<file path="src/rtl/posit_round_encode_pkg.sv">
// Shared posit datapath definitions: default geometry, special encodings,
// saturation scale bounds and the round/encode FSM state type.
package posit_pkg;

    localparam int POSIT_N  = 32;
    localparam int POSIT_ES = 3;
    localparam int SCALE_W  = 10;
    localparam int MANT_W   = 64;
    localparam int FRAC_W   = 62;

    // Largest scale whose regime still fits in the N-1 bit body.
    function automatic int sat_hi_scale(input int n, input int es);
        return (n - 2) * (1 << es);
    endfunction

    localparam logic [POSIT_N-1:0] POSIT_ZERO  = '0;
    localparam logic [POSIT_N-1:0] POSIT_NAR   = {1'b1, {(POSIT_N-1){1'b0}}};
    localparam logic [POSIT_N-2:0] MAXPOS_BODY = '1;
    localparam logic [POSIT_N-2:0] MINPOS_BODY = {{(POSIT_N-2){1'b0}}, 1'b1};
    localparam int SAT_HI_SCALE = sat_hi_scale(POSIT_N, POSIT_ES);
    localparam int SAT_LO_SCALE = -SAT_HI_SCALE - 1;

    typedef enum logic [1:0] {
        IDLE,
        PACK,
        ROUND,
        DONE
    } state_e;

endpackage

</file>
<file path="src/rtl/posit_regime_pack.sv">
// Combinational regime/exponent/fraction packer shared by the posit multiplier
// and adder datapaths; yields the N-1 bit body plus guard and sticky.
module posit_regime_pack
    import posit_pkg::*;
#(
    parameter int N  = POSIT_N,
    parameter int ES = POSIT_ES,
    parameter int KW = SCALE_W - POSIT_ES
) (
    input  logic [KW-1:0]     k,
    input  logic [ES-1:0]     e,
    input  logic [FRAC_W-1:0] frac,
    output logic [N-2:0]      body,
    output logic              guard,
    output logic              sticky
);

    localparam int PAD = 1 << (KW - 1);
    localparam int WV  = 2 + ES + FRAC_W + PAD;

    logic [KW-2:0]        run_len;
    logic signed [WV-1:0] seed;
    logic signed [WV-1:0] packed_bits;

    // Seed "10" (k>=0) or "01" (k<0) and arithmetic-shift it right so the sign
    // fill extends the leading run to k+1 ones or -k zeros; the zero pad keeps
    // every tail bit inside the vector for the sticky OR.
    always_comb begin
        run_len     = k[KW-1] ? ~k[KW-2:0] : k[KW-2:0];
        seed        = {(k[KW-1] ? 2'b01 : 2'b10), e, frac, {PAD{1'b0}}};
        packed_bits = seed >>> run_len;
        body        = packed_bits[WV-1 -: N-1];
        guard       = packed_bits[WV-N];
        sticky      = |packed_bits[WV-N-1:0];
    end

endmodule

</file>
<file path="src/rtl/posit_round_encode.sv">
// Posit multiplier back end: packs scale/mantissa into an N-bit posit with
// round-to-nearest-even, minpos/maxpos saturation and sign application.
module posit_round_encode
    import posit_pkg::*;
#(
    parameter int N  = POSIT_N,
    parameter int ES = POSIT_ES
) (
    input  logic                clk,
    input  logic                rst_n,
    input  logic                start,
    input  logic                sign_in,
    input  logic                zero_in,
    input  logic                nar_in,
    input  logic [SCALE_W-1:0]  scale_in,
    input  logic [MANT_W-1:0]   mant_in,
    output logic [N-1:0]        posit_out,
    output logic                inexact,
    output logic                busy,
    output logic                done
);

    localparam int KW = SCALE_W - ES;
    localparam logic signed [SCALE_W-1:0] SAT_HI = SCALE_W'(sat_hi_scale(N, ES));
    localparam logic signed [SCALE_W-1:0] SAT_LO = SCALE_W'(-sat_hi_scale(N, ES) - 1);
    localparam logic [N-1:0] NAR_CODE = {1'b1, {(N-1){1'b0}}};
    localparam logic [N-2:0] MINPOS   = {{(N-2){1'b0}}, 1'b1};

    state_e              state_q, state_d;
    logic                sign_q, sign_d, zero_q, zero_d, nar_q, nar_d;
    logic [SCALE_W-1:0]  scale_q, scale_d;
    logic [FRAC_W-1:0]   frac_q, frac_d;
    logic [N-2:0]        body_q, body_d;
    logic                guard_q, guard_d, sticky_q, sticky_d;
    logic                sat_max_q, sat_max_d, sat_min_q, sat_min_d;
    logic [N-1:0]        posit_q, posit_d;
    logic                inexact_q, inexact_d, busy_q, busy_d, done_q, done_d;

    logic [N-2:0]        pack_body, body_r;
    logic                pack_guard, pack_sticky, round_up;
    logic [N-1:0]        mag;

    // The leading "01" of a normalised mantissa is implied and never encoded.
    logic unused_mant_msbs;
    assign unused_mant_msbs = ^mant_in[MANT_W-1:FRAC_W];

    posit_regime_pack #(.N(N), .ES(ES), .KW(KW)) u_pack (
        .k      (scale_q[SCALE_W-1:ES]),
        .e      (scale_q[ES-1:0]),
        .frac   (frac_q),
        .body   (pack_body),
        .guard  (pack_guard),
        .sticky (pack_sticky)
    );

    always_comb begin
        state_d   = state_q;
        sign_d    = sign_q;
        zero_d    = zero_q;
        nar_d     = nar_q;
        scale_d   = scale_q;
        frac_d    = frac_q;
        body_d    = body_q;
        guard_d   = guard_q;
        sticky_d  = sticky_q;
        sat_max_d = sat_max_q;
        sat_min_d = sat_min_q;
        posit_d   = posit_q;
        inexact_d = inexact_q;
        busy_d    = busy_q;
        done_d    = done_q;

        round_up = guard_q & (body_q[0] | sticky_q) & (body_q != '1);
        if (sat_max_q)      body_r = '1;
        else if (sat_min_q) body_r = MINPOS;
        else                body_r = body_q + {{(N-2){1'b0}}, round_up};
        mag = {1'b0, body_r};

        unique case (state_q)
            IDLE: begin
                if (start) begin
                    sign_d  = sign_in;
                    zero_d  = zero_in;
                    nar_d   = nar_in;
                    scale_d = scale_in;
                    frac_d  = mant_in[FRAC_W-1:0];
                    busy_d  = 1'b1;
                    state_d = PACK;
                end
            end
            PACK: begin
                body_d    = pack_body;
                guard_d   = pack_guard;
                sticky_d  = pack_sticky;
                sat_max_d = $signed(scale_q) >= SAT_HI;
                sat_min_d = $signed(scale_q) <= SAT_LO;
                state_d   = ROUND;
            end
            ROUND: begin
                if (nar_q) begin
                    posit_d   = NAR_CODE;
                    inexact_d = 1'b0;
                end else if (zero_q) begin
                    posit_d   = '0;
                    inexact_d = 1'b0;
                end else begin
                    posit_d   = sign_q ? -mag : mag;
                    inexact_d = guard_q | sticky_q | sat_max_q | sat_min_q;
                end
                done_d  = 1'b1;
                state_d = DONE;
            end
            DONE: begin
                done_d  = 1'b0;
                busy_d  = 1'b0;
                state_d = IDLE;
            end
            default: state_d = IDLE;
        endcase
    end

    always_ff @(posedge clk) begin
        if (!rst_n) begin
            state_q   <= IDLE;
            sign_q    <= 1'b0;
            zero_q    <= 1'b0;
            nar_q     <= 1'b0;
            scale_q   <= '0;
            frac_q    <= '0;
            body_q    <= '0;
            guard_q   <= 1'b0;
            sticky_q  <= 1'b0;
            sat_max_q <= 1'b0;
            sat_min_q <= 1'b0;
            posit_q   <= '0;
            inexact_q <= 1'b0;
            busy_q    <= 1'b0;
            done_q    <= 1'b0;
        end else begin
            state_q   <= state_d;
            sign_q    <= sign_d;
            zero_q    <= zero_d;
            nar_q     <= nar_d;
            scale_q   <= scale_d;
            frac_q    <= frac_d;
            body_q    <= body_d;
            guard_q   <= guard_d;
            sticky_q  <= sticky_d;
            sat_max_q <= sat_max_d;
            sat_min_q <= sat_min_d;
            posit_q   <= posit_d;
            inexact_q <= inexact_d;
            busy_q    <= busy_d;
            done_q    <= done_d;
        end
    end

    assign posit_out = posit_q;
    assign inexact   = inexact_q;
    assign busy      = busy_q;
    assign done      = done_q;

endmodule

</file>
<file path="config.mk">
export PLATFORM = asap7
export DESIGN_NAME = posit_round_encode
export DESIGN_NICKNAME = d
export VERILOG_FILES = /design/src/rtl/posit_round_encode_pkg.sv /design/src/rtl/posit_regime_pack.sv /design/src/rtl/posit_round_encode.sv
export SDC_FILE = /design/constraint.sdc
export NUM_CORES = 1
export LEC_CHECK = 0
export ABC_CLOCK_PERIOD_IN_PS = 1385
export BUFFER_PORTS_ARGS = -buffer_cell BUFx2_ASAP7_75t_R
export CORE_MARGIN = 1
export CORE_UTILIZATION = 45
export CORNER = TC
export CTS_BUF_LIST = BUFx8_ASAP7_75t_R
export CTS_CLUSTER_SIZE = 28
export DETAILED_ROUTE_END_ITERATION = 10
export MAX_ROUTING_LAYER = M5
export PLACE_DENSITY = 0.71
export SLEW_MARGIN = 5
export SYNTH_ARGS = -nofsm -noshare
export SYNTH_HDL_FRONTEND = slang
export SYNTH_SLANG_ARGS = --single-unit
</file>
<file path="constraint.sdc">
# times in ps, capacitances in fF
create_clock -name clk -period 1385 [get_ports clk]
set_input_delay 138.5 -clock clk [delete_from_list [all_inputs] [get_ports clk]]
set_output_delay 138.5 -clock clk [all_outputs]
set_load 1 [all_outputs]
</file>
## After elaboration in Yosys (flattened, before gate mapping)

Index checks and enable logic that the tools add are counted.

| cells by class | value |
|---|---|
| bitwise logic cells | 7 |
| shift operators | 1 |
| muxes and demuxes | 14 |
| reductions and logical operators | 6 |
| eq/ne operators | 5 |
| add/subtract/negate cells | 2 |
| magnitude comparators | 2 |

Operators by type and width:

| operator | number |
|---|---|
| >>> shifter 131 x 6 -> 131 bit | 1 |
| OR reduction 99 bit | 1 |
| two-way mux 32 bit | 3 |
| two-way mux 31 bit | 2 |
| negator 31 -> 32 bit | 1 |
| adder 31 x 1 -> 31 bit | 1 |
| != test 31 bit, second input constant | 1 |
| >= comparator 10 x 9 -> 1 bit, second input constant | 1 |
| less-or-equal comparator 10 x 9 -> 1 bit, second input constant | 1 |
| one-hot mux 2 bit (4 select lines) | 1 |
| two-way mux 6 bit | 1 |
| inverter 6 bit | 1 |
| == test 2 bit, second input constant | 2 |
| two-way mux 2 bit | 2 |
| bitwise OR 1 bit | 4 |
| one-hot mux 1 bit (2 select lines) | 2 |
| AND reduction 2 bit | 2 |
| nonzero test 2 bit | 2 |
| two-way mux 1 bit | 3 |
| bitwise AND 1 bit | 2 |
| == test 2 x 1 -> 1 bit, second input constant | 1 |
| zero test 2 bit | 1 |
| != test 2 bit, second input constant | 1 |

| word-level totals | value |
|---|---|
| bits in registers | 147 |
| output and inout bits | 35 |

## Longest topological paths before layout

Gate-level depths: netlist of the first run.

| logic depth | value |
|---|---|
| word-level depth | 10 |
| mapped depth | 15 |
| gate-level depth less buffers | 11 |

## Modules after synthesis

From an unflattened synthesis of the first run, not the netlist that was laid out.

| unflattened totals | value |
|---|---|
| cell total of the unflattened synthesis | 1,683 |
| area total of the unflattened synthesis | 195.518 um^2 |

Modules (own cells, without submodules):

| module | area each (um^2) | cells an instance | instances | sequential area each (um^2) |
|---|---|---|---|---|
| posit_round_encode | 117.252 | 929 | 1 | 42.865 |
| posit_regime_pack | 78.265 | 754 | 1 | 0.000 |

## Worst setup path before layout of the first run

Ideal clock, no wire load.

| path | value |
|---|---|
| kind | reg-to-reg |
| start | register scale_q[9] |
| end | register sticky_q |
| setup slack | 880.3 ps |
| buffers on the path | 2 |
| cell stages (with the launch flop) | 14 |
| data arrival time | 498.4 ps |
| required time | 1,378.7 ps |
| period minus slack after synthesis | 504.7 ps |
| path through | DFFHQNx1 -> BUFx6f -> XOR2x2 -> BUFx12f -> NAND2x1 -> AO33x2 -> AO221x1 -> AO211x2 -> AO22x1 -> OR5x1 -> OR5x1 -> OR4x1 -> OA211x2 -> OR3x1 |

| between the ends | value |
|---|---|
| longest elaborated chain between the ends | 3 |
| elaborated cells on any way between the ends | 4 |
| those cells by class | shift: 1; mux: 2; reduce/logical: 1 |

Ends and longest elaborated chain:

| element | line | text |
|---|---|---|
| from (decl) | posit_round_encode.sv:31 | `logic [SCALE_W-1:0] scale_q, scale_d;` |
| from (signal assigned) | posit_round_encode.sv:144 | `scale_q <= scale_d;` |
| two-way mux 2 bit / two-way mux 6 bit (equally long branches) | posit_regime_pack.sv:30, posit_regime_pack.sv:29 |  |
| >>> shifter 131 x 6 -> 131 bit * | posit_regime_pack.sv:31 | `packed_bits = seed >>> run_len;` |
| OR reduction 99 bit * | posit_regime_pack.sv:34 | `sticky = \|packed_bits[WV-N-1:0];` |
| to (signal assigned) | posit_round_encode.sv:148 | `sticky_q <= sticky_d;` |
| to (decl) | posit_round_encode.sv:34 | `logic guard_q, guard_d, sticky_q, sticky_d;` |

Every way passes the cells marked *; elsewhere a longest branch is shown, timed or not.
A chain may end at the register's enable or synchronous reset.

## Final worst setup path of the first run

| path | value |
|---|---|
| start | register scale_q[3] |
| end | register sticky_q |

| between the ends | value |
|---|---|
| longest elaborated chain between the ends | 4 |

Ends and longest elaborated chain:

| element | line | text |
|---|---|---|
| inverter 6 bit | posit_regime_pack.sv:29 | `run_len = k[KW-1] ? ~k[KW-2:0] : k[KW-2:0];` |
| two-way mux 6 bit * | posit_regime_pack.sv:29 |  |
| >>> shifter 131 x 6 -> 131 bit * | posit_regime_pack.sv:31 |  |
| OR reduction 99 bit * | posit_regime_pack.sv:34 |  |

Marked as above.

==> Implementation_results.wiki, run 1 <==
{| class="wikitable"
! Metric !! Value
|-
| Worst setup skew after layout || 9.53 ps
|-
| Post-Syn Nets || 1595
|-
| Total wire length || 3900 um
|-
| HPWL reported at the end of detailed placement || 2920 um
|-
| Kind of end point of the critical path || flop
|-
| Area occupied by registers || 42.9 sq um
|-
| Final count of negative-setup-slack endpoints || 0
|-
| Total clock buffers created by CTS || 17
|-
| Ratio of routed vias to standard cells || 8.29
|-
| Hold Crit Class || reg2reg
|-
| Router iterations before antenna repair || 4
|-
| Area growth from synthesis to layout || 5.44%
|-
| Gate family responsible for the most delay along the worst path || simple AND/OR/NAND/NOR gates
|-
| Category of the worst setup path launch point || flop
|-
| GR Layer Usage M3 || 19.3%
|-
| Width of the die || 21.9 um
|-
| Number of top-level pins || 115
|-
| Max-slew violations || 0
|-
| Upper clock frequency limit || 1540 MHz
|-
| Starting density of the core || 45.5%
|-
| Required time reported for the critical path endpoint || 1448 ps
|-
| Number of vias after detailed routing || 14100
|-
| Antenna Diode Count || 0
|-
| # fillers || 2015
|-
| Die area || 480 sq um
|-
| Worst-path fanout max || 27
|-
| # H-tree levels || 4
|-
| Area occupied by multi-input gates || 122 sq um
|-
| Clock period minus final worst setup slack || 648 ps
|-
| Portion of the post-synthesis area used by sequential elements || 24.0%
|-
| Number of buffers inserted for hold repair after clock tree synthesis || 0
|-
| M4 GRT Util || 2.20%
|-
| Run status || completed
|-
| Post-Syn Instances || 1515
|-
| Mean routed wirelength per cell || 2.30 um
|-
| Number of clock sinks || 147
|-
| Yosys warning total || 1
|-
| Maximum buffer depth of the clock tree || 2
|-
| Synth Area per Inst || 0.118 sq um
|-
| Global placement routability congestion || 0.621
|-
| Violation count after the first detailed-route iteration || 591
|-
| Number of buffers inserted by port buffering || 112
|-
| CTS tree || done
|-
| Cell total after placement || 1663
|-
| Global-route track usage on M2 || 23.4%
|-
| Fin crit share || 46.8%
|-
| Crit path kind || reg2reg
|-
| Primary flip-flop cell chosen by synthesis mapping || DFFHQNx1
|-
| Number of cells in the finished layout apart from fillers || 1696
|-
| Share of synthesized flip-flops with an asynchronous set or reset || 0%
|-
| Total routing resource utilization after global routing || 12.6%
|-
| DRC violations left || 0
|-
| Worst voltage drop across the vdd grid || 851 uV
|-
| Distinct cell type count of the synthesized netlist || 40
|-
| # rows || 73
|-
| CTS clock-pin slew for the worst setup and hold paths || 18 ps
|-
| Summed area of non-filler cells in the final layout || 188 sq um
|-
| Share of cells above drive strength 1 || 42.9%
|-
| Maximum number of pins on one net before global-route repair || 135
|-
| Setup_tns || 0 ps
|-
| Min Hold Slack || 51.7 ps
|-
| Global route overflow || 0
|-
| Clock root buffer || BUFx8
|-
| Buffers & Inverters on Critical Path || 0
|-
| Clk Latency, worst-skew pair || 71 ps
|-
| CTS-repair resized insts || 0
|-
| Vias in the first global route || 12500
|-
| Arrival time of data at the critical path endpoint || 711 ps
|-
| CP max-delay cell || DFFHQNx1
|-
| Max stage delay on crit path || 116 ps
|-
| Seq cells post-synth || 147
|-
| Core outline area || 392 sq um
|-
| Leakage power total || 160 nW
|-
| Unrepaired setup endpoints after global routing || no
|-
| Power density cells || 2880 nW/um^2
|-
| Netlist area before placement || 178 sq um
|-
| Post-route antenna net violation count || 0
|-
| Core Util, Final || 48.0%
|-
| Worst relative slew slack || 23.6%
|-
| Cell-by-cell listing of the critical path || XNOR2x2 -> AND2x2 -> AO33x2 -> OA31x2 -> OR4x1 -> OA31x2 -> OR5x1 -> OR5x1 -> OR4x1 -> OA211x2 -> OR3x1
|-
| Most congested layer reported by global routing || M2
|-
| Max-cap violation count || 0
|-
| Final nets || 1617
|-
| Post-placement cell area || 183 sq um
|-
| Wire length of the first global-routing pass || 6230 um
|-
| Final hold violations || 0
|-
| Transition time at the pin with the least slew margin || 244 ps
|-
| Height of the die || 21.9 um
|-
| Setup fix buffers added after clock tree synthesis || 0
|}
synth_stat cells, types with 21 or more instances:
| cell | count | area [sq um] |
|---|---|---|
| XNOR2x2 | 32 | 5.13 |
| AND3x1 | 35 | 3.06 |
| AND2x2 | 146 | 12.8 |
| INVx1 | 97 | 4.24 |
| BUFx2 | 109 | 7.95 |
| NAND2x1 | 183 | 16.0 |
| OR4x1 | 21 | 2.14 |
| NOR2x1 | 45 | 3.94 |
| DFFHQNx1 | 147 | 42.9 |
| OAI21x1 | 21 | 2.45 |
| OR2x2 | 31 | 2.71 |
| OA211x2 | 132 | 15.4 |
| AO221x1 | 25 | 3.65 |
| AND4x1 | 28 | 2.86 |
| OR3x1 | 60 | 5.25 |
| AO21x1 | 121 | 10.6 |
| OA21x2 | 81 | 8.27 |
| AO33x2 | 36 | 5.25 |
placed cells by master (no fill, tap or decap), types with 16 or more instances in the layout:
cell type	Yosys	final
INVx1	97	97
OA33x2	19	19
OR2x2	31	31
OAI21x1	21	21
DFFHQNx1	147	147
AND3x1	35	35
AND4x1	28	28
AO21x1	121	121
OR4x1	21	21
OAI22x1	17	17
XNOR2x2	32	32
AND2x2	146	146
BUFx8	0	18
AO22x1	19	19
NAND2x1	183	183
AO33x2	36	36
OA21x2	81	81
OR3x1	60	60
AO221x1	25	25
AOI21x1	16	16
BUFx2	109	111
NOR2x1	45	45
OA211x2	132	132
final timing paths:
path	from	end	slack (ps)	cells past startpoint
setup / recovery	scale_q[3]	sticky_q	737	11
hold / removal	posit_out[16]	posit_out[16]	52	1
setup reg to reg	scale_q[3]	sticky_q	737	11
hold reg to reg	posit_out[16]	posit_out[16]	52	1
kinds of logic (layout without fill, tap and decap cells):
| logic type | count (synthesis) | count (layout) | synth area share (%) |
|---|---|---|---|
| XOR/XNOR | 43 | 43 | 3.87 |
| AO/OA/AOI/OAI | 525 | 525 | 34.7 |
| buffers and inverters | 215 | 250 | 7.44 |
| AND/OR/NAND/NOR | 579 | 579 | 29.6 |
| adder cells (fa/ha/maj) | 6 | 6 | 0.441 |
| flip-flops | 147 | 147 | 24.0 |
metrics by stage:
| stage | setup slack, ps | power (mW) |
|---|---|---|
| floorplan | 880 | 0.416 |
| global placement | 754 | 0.439 |
| detailed placement | 751 | 0.441 |
| CTS | 747 | 0.541 |
| global route | 723 | 0.560 |
| finish | 737 | 0.542 |
layer usage:
layer / part of all wire (%) / wire length (um)
M7: 0 / 0
M6: 0 / 0
M5: 2.3 / 90
M4: 8.3 / 325
M3: 49 / 1910
M2: 40 / 1570
power by group:
part           internal, mW  switching (mW)
logic                 0.142           0.140
registers             0.142          0.0149
clock network        0.0490          0.0532
total                 0.334           0.208
final cells by class:
class,instances,share of cell area [%]
timing repair buffer,121,5.01
inverter,97,2.26
tap,146,2.26
clock buffer,18,1.67
clock inverter,14,1.01
multi-input combinational,1153,65.0
sequential,147,22.8
sequential cells by signal, summed over array words and instances, names as in the netlist, 2 cells and up:
| signal | flops |
|---|---|
| scale_q | 10 |
| state_q | 2 |
| body_q | 31 |
| frac_q | 62 |
| posit_out | 32 |
(Power assumes the default switching activity.)
==> run 2, diff against run 1 <==
--- a/config.mk
+++ b/config.mk
@@ -5,7 +5,7 @@
 export SDC_FILE = /design/constraint.sdc
 export NUM_CORES = 1
 export LEC_CHECK = 0
-export ABC_CLOCK_PERIOD_IN_PS = 1385
+export ABC_CLOCK_PERIOD_IN_PS = 647
 export BUFFER_PORTS_ARGS = -buffer_cell BUFx2_ASAP7_75t_R
 export CORE_MARGIN = 1
 export CORE_UTILIZATION = 45
==> constraint.sdc (replaced) <==
# times in ps, capacitances in fF
create_clock -name clk -period 647 [get_ports clk]
set_input_delay 64.7 -clock clk [delete_from_list [all_inputs] [get_ports clk]]
set_output_delay 64.7 -clock clk [all_outputs]
set_load 1 [all_outputs]
==> run 2 against run 1 <==
Effect of this change: register-to-register slack got worse by 680 ps; via count grew 0.30%; critical path type unchanged; die area unchanged; highest routed layer unchanged; power up 110%; largest cell class unchanged.
==> Implementation_results.wiki, run 2 (synthesis gave the netlist of run 1 again) <==
{| class="wikitable"
! Metric !! Value
|-
| Global placement routability congestion || 0.633 (+2.0%)
|-
| Kind of end point of the critical path || flop
|-
| Upper clock frequency limit || 1690 MHz (+9.8%)
|-
| Clock root buffer || BUFx8
|-
| Height of the die || 21.9 um (unchanged)
|-
| Core outline area || 392 sq um (unchanged)
|-
| Number of buffers inserted by port buffering || 112 (unchanged)
|-
| Buffers & Inverters on Critical Path || 0 (unchanged)
|-
| Pwr Total || 1.16 mW (+110%)
|-
| Setup fix buffers added after clock tree synthesis || 0 (unchanged)
|-
| Required time reported for the critical path endpoint || 710 ps (-738 ps)
|-
| Number of buffers inserted for hold repair after clock tree synthesis || 0 (unchanged)
|-
| Number of clock sinks || 147 (unchanged)
|-
| Area growth from synthesis to layout || 5.79%
|-
| Worst setup skew after layout || 5.44 ps (-4.09 ps)
|-
| Final worst-path setup slack || 56.5 ps (-680 ps)
|-
| Cell-by-cell listing of the critical path || XNOR2x2 -> AND2x2 -> AO33x2 -> OA21x2 -> OR4x1 -> OA31x2 -> OR5x1 -> OR5x1 -> OR4x1 -> OA211x2 -> OR3x1
|-
| DRC violations left || 0 (unchanged)
|-
| Setup_tns || 0 ps (unchanged)
|-
| Max-slew violations || 0 (unchanged)
|-
| Most used cells in the layout excluding fill and tap cells || NAND2x1, DFFHQNx1, AND2x2
|-
| DR top layer || M5
|-
| Worst relative slew slack || 7.51% (-16 points)
|-
| Ratio of routed vias to standard cells || 8.26 (-0.29%)
|-
| Number of top-level pins || 115 (unchanged)
|-
| CTS clock-pin slew for the worst setup and hold paths || 19 ps (about the same)
|-
| Transition time at the pin with the least slew margin || 296 ps (+51.6 ps)
|-
| Min Hold Slack || 28.8 ps (-22.9 ps)
|-
| Run status || completed
|-
| # rows || 73 (unchanged)
|-
| # H-tree levels || 4 (unchanged)
|-
| Leakage power total || 161 nW (+0.59%)
|-
| Width of the die || 21.9 um (unchanged)
|-
| Final nets || 1627 (+0.62%)
|-
| Wire length on M2 || 1580 um (+0.70%)
|-
| Worst voltage drop across the vdd grid || 1860 uV (+120%)
|-
| Minimum setup slack after placement || 65.9 ps (-685 ps)
|-
| Number of vias after detailed routing || 14100 (+0.30%)
|-
| CTS-repair resized insts || 0 (unchanged)
|-
| Crit path kind || reg2reg
|-
| Wire length of the first global-routing pass || 6250 um (+0.32%)
|-
| Router iterations before antenna repair || 4 (unchanged)
|-
| Violation count after the first detailed-route iteration || 499 (-16%)
|-
| M3 WL post-DR || 1920 um (+0.47%)
|-
| Max stage delay on crit path || 95 ps (-20 ps)
|-
| Launch point of the worst reg-to-reg path || scale_q[9]
|-
| Fin crit share || 91.3% (+44 points)
|-
| Total routing resource utilization after global routing || 12.7% (+0.086 points)
|-
| Depth of the worst hold-timing path || 2 (+1)
|-
| Gate family responsible for the most delay along the worst path || simple AND/OR/NAND/NOR gates
|-
| Global route overflow || 0 (unchanged)
|-
| Share of cells above drive strength 1 || 43.2% (+0.30 points)
|-
| M4 wire len || 319 um (-1.8%)
|-
| Hold Crit Class || in2reg
|-
| Capture point of the worst reg-to-reg path || sticky_q
|-
| Mean routed wirelength per cell || 2.30 um (-0.10%)
|-
| Starting density of the core || 45.5% (unchanged)
|-
| Unrepaired setup endpoints after global routing || no
|-
| Power density cells || 6140 nW/um^2 (+110%)
|-
| Category of the worst setup path launch point || flop
|-
| Final count of negative-setup-slack endpoints || 0 (unchanged)
|-
| Maximum buffer depth of the clock tree || 2 (unchanged)
|-
| Die area || 480 sq um (unchanged)
|-
| Post-route antenna net violation count || 0 (unchanged)
|-
| CTS tree || done
|-
| Core Util, Final || 48.2% (+0.16 points)
|-
| Total clock buffers created by CTS || 17 (unchanged)
|-
| Endpoint with the worst hold slack || scale_q[2]
|-
| Clk Latency, worst-skew pair || 66 ps (-5 ps)
|-
| Clock period minus final worst setup slack || 590 ps (-57.6 ps)
|-
| Number of flip-flops in the largest register || 62 (unchanged)
|-
| Vias in the first global route || 12600 (+1.1%)
|-
| Max-cap violation count || 0 (unchanged)
|-
| Maximum number of pins on one net before global-route repair || 101 (-25%)
|-
| Antenna Diode Count || 0 (unchanged)
|-
| Total wire length || 3920 um (+0.49%)
|-
| CP max-delay cell || DFFHQNx1
|-
| Final hold violations || 0 (unchanged)
|-
| Worst reg2reg setup slack || 57 ps (-680 ps)
|-
| HPWL reported at the end of detailed placement || 2990 um (+2.2%)
|-
| Register ranked first by flip-flop count || frac_q
|-
| Arrival time of data at the critical path endpoint || 653 ps (-58 ps)
|-
| Number of cell instances on the worst register-to-register path || 11 (unchanged)
|-
| Worst-path fanout max || 25 (-7.4%)
|-
| Worst Min Path Start || scale_in[2]
|-
| Most common library cell in the layout ignoring fill and taps || NAND2x1
|}
==> run 2: cell types whose count changed in the layout (fill, tap and decap cells not counted), sizes merged <==
cell	change
BUF	+9
INV	+1
==> run 2: per-layer routing <==
metal  global-route usage, %  vias to the layer above
M1                         -                     5630
M3                      19.5                      790
M7                         -                        -
M4                      2.06                       84
M2                      23.5                     7593
M5                      2.34                        0
M6                         -                        0
==> run 2: final cells by class <==
cell class | count | area [sq um]
Sequential cell | 147 | 42.9
Clock inverter | 15 | 1.94
Inverter | 97 | 4.24
Tap cell | 146 | 4.26
Timing Repair Buffer | 131 | 10.2
Clock buffer | 17 | 2.97
Multi-Input combinational cell | 1153 | 122
Fill cell | 2070 | 203
==> run 2: worst register-to-register path, stage by stage (launching register included) <==
cell,delay (ps)
DFFHQNx1,95
XNOR2x2,76
AND2x2,64
AO33x2,64
OA21x2,31
OR4x1,41
OA31x2,28
OR5x1,44
OR5x1,45
OR4x1,36
OA211x2,35
OR3x1,29
==> run 2: worst max path at each step <==
stage                to       start  slack (ps)  depth (start not counted)
2_1_floorplan  sticky_q  scale_q[9]         142                         13
3_3_place_gp   sticky_q  scale_q[9]          69                         11
3_5_place_dp   sticky_q  scale_q[9]          66                         11
4_1_cts        sticky_q  scale_q[9]          63                         11
5_1_grt        sticky_q  scale_q[9]          50                         11
6_report       sticky_q  scale_q[9]          57                         11
==> run 2: stage by stage <==
step | std cells | instance area (sq um)
finish | 1706 | 189
global route | 1706 | 189
CTS | 1706 | 189
detailed placement | 1674 | 184
global placement | 1674 | 184
floorplan | 1515 | 178
==> run 2: power by group <==
| part | switching [mW] | internal (mW) | total [mW] |
|---|---|---|---|
| registers | 0.0326 | 0.304 | 0.337 |
| logic | 0.302 | 0.305 | 0.607 |
| clock network | 0.114 | 0.100 | 0.215 |
==> run 3, diff against run 2 <==
--- a/config.mk
+++ b/config.mk
@@ -18,4 +18,6 @@
 export SLEW_MARGIN = 5
 export SYNTH_ARGS = -nofsm -noshare
 export SYNTH_HDL_FRONTEND = slang
+export SYNTH_HIERARCHICAL = 1
+export SYNTH_MINIMUM_KEEP_SIZE = 0
 export SYNTH_SLANG_ARGS = --single-unit
==> run 3 against run 2 <==
Effect of this change: sequential power down 4%; final area increased by 9.9%; sequential share of layout area is 2.0 points lower; core utilization rose by 0.43 points; largest power group unchanged; worst hold slack got worse by 7.3 ps; highest routed layer unchanged.
==> Implementation_results.wiki, run 3 <==
{| class="wikitable"
! Metric !! Value
|-
| Run status || completed
|-
| Maximum buffer depth of the clock tree || 2 (unchanged)
|-
| Number of cells in the finished layout apart from fillers || 1880 (+10%)
|-
| Max-slew violations || 0 (unchanged)
|-
| Part of the total power dissipated in sequential elements || 26.6% (-2.5 points)
|-
| Seq cells post-synth || 147 (unchanged)
|-
| Worst relative slew slack || 34.1% (+27 points)
|-
| Final count of negative-setup-slack endpoints || 0 (unchanged)
|-
| Starting density of the core || 45.8% (+0.28 points)
|-
| Sw frac || 39.6% (+0.89 points)
|-
| Dominant combinational cell family by area after synthesis || compound AO/OA/AOI/OAI gates
|-
| CP max-delay cell || XNOR2x2
|-
| Setup fix buffers added after clock tree synthesis || 0 (unchanged)
|-
| Int Power || 731 uW (+3.0%)
|-
| Leading area contributor after synthesis || DFFHQNx1
|-
| Unrepaired setup endpoints after global routing || no
|-
| Mean routed wirelength per cell || 2.45 um (+6.8%)
|-
| Number of buffers inserted by port buffering || 112 (unchanged)
|-
| Number of top-level pins || 115 (unchanged)
|-
| Core Util, Final || 48.6% (+0.43 points)
|-
| Worst-path fanout max || 52 (+110%)
|-
| Area growth from synthesis to layout || 6.07%
|-
| Vias in the first global route || 14300 (+13%)
|-
| Clk Latency, worst-skew pair || 74 ps (+7 ps)
|-
| Hold Crit Class || in2reg
|-
| Cell total after placement || 1848 (+10%)
|-
| Fraction of synthesized cell area taken by the top area cell type || 21.9% (-2.1 points)
|-
| Number of buffers inserted for hold repair after clock tree synthesis || 0 (unchanged)
|-
| Netlist area before placement || 196 sq um (+9.6%)
|-
| DRC violations left || 0 (unchanged)
|-
| Launch point of the worst reg-to-reg path || scale_q[9]
|-
| Max-cap violation count || 0 (unchanged)
|-
| HPWL reported at the end of detailed placement || 3490 um (+17%)
|-
| Required time reported for the critical path endpoint || 707 ps (-3 ps)
|-
| Adder-cell area share of the yosys netlist || 1.54% (+1.1 points)
|-
| Final hold violations || 0 (unchanged)
|-
| CTS clock-pin slew for the worst setup and hold paths || 20 ps (about the same)
|-
| Most repeated cell in the gate-level netlist after synthesis || AND2x2
|-
| Summed area of non-filler cells in the final layout || 207 sq um (+9.9%)
|-
| Min Hold Slack || 21.5 ps (-7.25 ps)
|-
| Crit path kind || reg2reg
|-
| Power density cells || 5840 nW/um^2 (-4.9%)
|-
| Total net switching power || 479 uW (+6.9%)
|-
| Leakage power total || 180 nW (+12%)
|-
| Wire length of the first global-routing pass || 7200 um (+15%)
|-
| Most common library cell in the layout ignoring fill and taps || AND2x2
|-
| Number of flip-flops in the largest register || 62 (unchanged)
|-
| Depth of the worst hold-timing path || 2 (unchanged)
|-
| M4 wire len || 391 um (+23%)
|-
| Arrival time of data at the critical path endpoint || 685 ps (+32 ps)
|-
| Total wire length || 4610 um (+18%)
|-
| Antenna Diode Count || 0 (unchanged)
|-
| Width of the die || 22.8 um (+4.3%)
|-
| Die area || 522 sq um (+8.7%)
|-
| Combinational group share of total power || 54.2% (+1.8 points)
|-
| Max stage delay on crit path || 68 ps (-28 ps)
|-
| # H-tree levels || 4 (unchanged)
|-
| Fin crit share || 96.6% (+5.3 points)
|-
| Global route overflow || 0 (unchanged)
|-
| Number of cell instances on the worst register-to-register path || 13 (+2)
|-
| Maximum number of pins on one net before global-route repair || 83 (-18%)
|-
| Distinct cell type count of the synthesized netlist || 46 (+15%)
|-
| Transition time at the pin with the least slew margin || 211 ps (-85.1 ps)
|-
| Post-Syn Instances || 1683 (+11%)
|-
| Most frequent cells after synthesis || AND2x2, NAND2x1, INVx1
|-
| Xor/xnor share of the synthesized area || 3.21% (-0.65 points)
|-
| Simple-gate share of the synthesized area || 28.8% (-0.80 points)
|-
| Ratio of routed vias to standard cells || 8.60 (+4.1%)
|-
| Post-placement cell area || 201 sq um (+9.5%)
|-
| Share of synthesized flip-flops with an asynchronous set or reset || 0% (unchanged)
|-
| Total clock buffers created by CTS || 17 (unchanged)
|-
| Synth area leaders || DFFHQNx1, OA211x2, AND2x2
|-
| Category of the worst setup path launch point || flop
|-
| Relative contribution of the clock network to total power || 19.2% (+0.7 points)
|-
| Setup_tns || 0 ps (unchanged)
|-
| Clock period minus final worst setup slack || 625 ps (+34.6 ps)
|-
| Worst setup skew after layout || 11.6 ps (+6.18 ps)
|-
| Register ranked first by flip-flop count || frac_q
|-
| Kind of end point of the critical path || flop
|-
| Global placement routability congestion || 0.670 (+5.8%)
|-
| Yosys warning total || 33 (+32)
|-
| Final nets || 1795 (+10%)
|-
| Post-Syn Nets || 1763 (+11%)
|-
| Post-route antenna net violation count || 0 (unchanged)
|-
| CTS tree || done
|-
| Number of clock sinks || 147 (unchanged)
|-
| Share of cells above drive strength 1 || 44.4% (+1.2 points)
|-
| Number of vias after detailed routing || 16200 (+15%)
|-
| Router iterations before antenna repair || 7 (+3)
|-
| Primary flip-flop cell chosen by synthesis mapping || DFFHQNx1
|-
| Upper clock frequency limit || 1600 MHz (-5.5%)
|-
| # rows || 76 (+4.1%)
|-
| Core outline area || 427 sq um (+8.9%)
|-
| CTS-repair resized insts || 0 (unchanged)
|-
| Fraction of the mapped netlist area in compound gates || 35.7% (+1.0 points)
|-
| Violation count after the first detailed-route iteration || 546 (+9.4%)
|-
| Clock root buffer || BUFx8
|-
| Worst voltage drop across the vdd grid || 2010 uV (+8.3%)
|-
| Portion of the post-synthesis area used by sequential elements || 21.9% (-2.1 points)
|-
| Wire length on M2 || 1650 um (+4.2%)
|-
| Critical path origin || scale_q[9]
|-
| Most used cells in the layout excluding fill and tap cells || AND2x2, NAND2x1, INVx1
|-
| Worst Min Path Start || mant_in[57]
|-
| Total routing resource utilization after global routing || 13.5% (+0.82 points)
|-
| M3 WL post-DR || 2440 um (+27%)
|-
| Synth Area per Inst || 0.116 sq um (-1.3%)
|-
| Height of the die || 22.8 um (+4.3%)
|-
| Cell-by-cell listing of the critical path || INVx1 -> XNOR2x2 -> BUFx10 -> AND2x2 -> OA33x2 -> OA211x2 -> OR4x1 -> AND2x2 -> OR4x1 -> OA21x2 -> OR3x1 -> AO211x2 -> OA211x2
|}
[run 3: power groups by stage]
stage	logic (mW)	registers (mW)	clock network (mW)
after floorplan	0.581	0.328	0
after global placement	0.643	0.332	0
after detailed placement	0.647	0.332	0
after CTS	0.649	0.323	0.236
after global routing	0.678	0.324	0.244
final	0.656	0.322	0.232
[run 3: cell families (layout without fill, tap and decap cells)]
logic type / Yosys count / in the layout
buf+inv: 286 / 331
simple gates: 611 / 611
flops: 147 / 147
fa+ha+maj: 23 / 23
compound gates: 577 / 577
xor+xnor: 39 / 39
[run 3: path summary, 6_finish.rpt]
kind,end,slack (ps)
worst max-delay path,sticky_q,22
worst min-delay path,frac_q[57],22
worst max register to register,sticky_q,22
worst min register to register,posit_out[29],67
[run 3: cell type report]
class | instances | area [sq um]
Timing Repair Buffer | 151 | 12.2
Multi-Input combinational cell | 1250 | 135
Sequential cell | 147 | 42.9
Clock buffer | 17 | 2.97
Tap cell | 152 | 4.43
Fill cell | 2177 | 219
Clock inverter | 15 | 3.16
Inverter | 148 | 6.49
[run 3: stage by stage]
stage               setup WS (ps)  power [mW]
floorplan                     143       0.909
global placement             69.4       0.976
detailed placement           67.0       0.979
CTS                          58.8        1.21
global route                 27.9        1.25
finish                       21.9        1.21
[run 3: metal layers]
layer / GRT usage, % / part of all wire, % / vias to the layer above
M1: - / - / 6251
M2: 23.0 / 36 / 8720
M3: 22.3 / 53 / 1068
M4: 2.21 / 8.5 / 127
M5: 2.65 / 2.8 / 0
M6: - / 0 / 0
M7: - / 0 / -
[run 3: critical path, delay by kind of cell, from the launching register on]
kind	cells	cell delay, ps
compound gates	5	156
xor+xnor	1	68
buf+inv	2	99
flops	1	61
simple gates	5	184
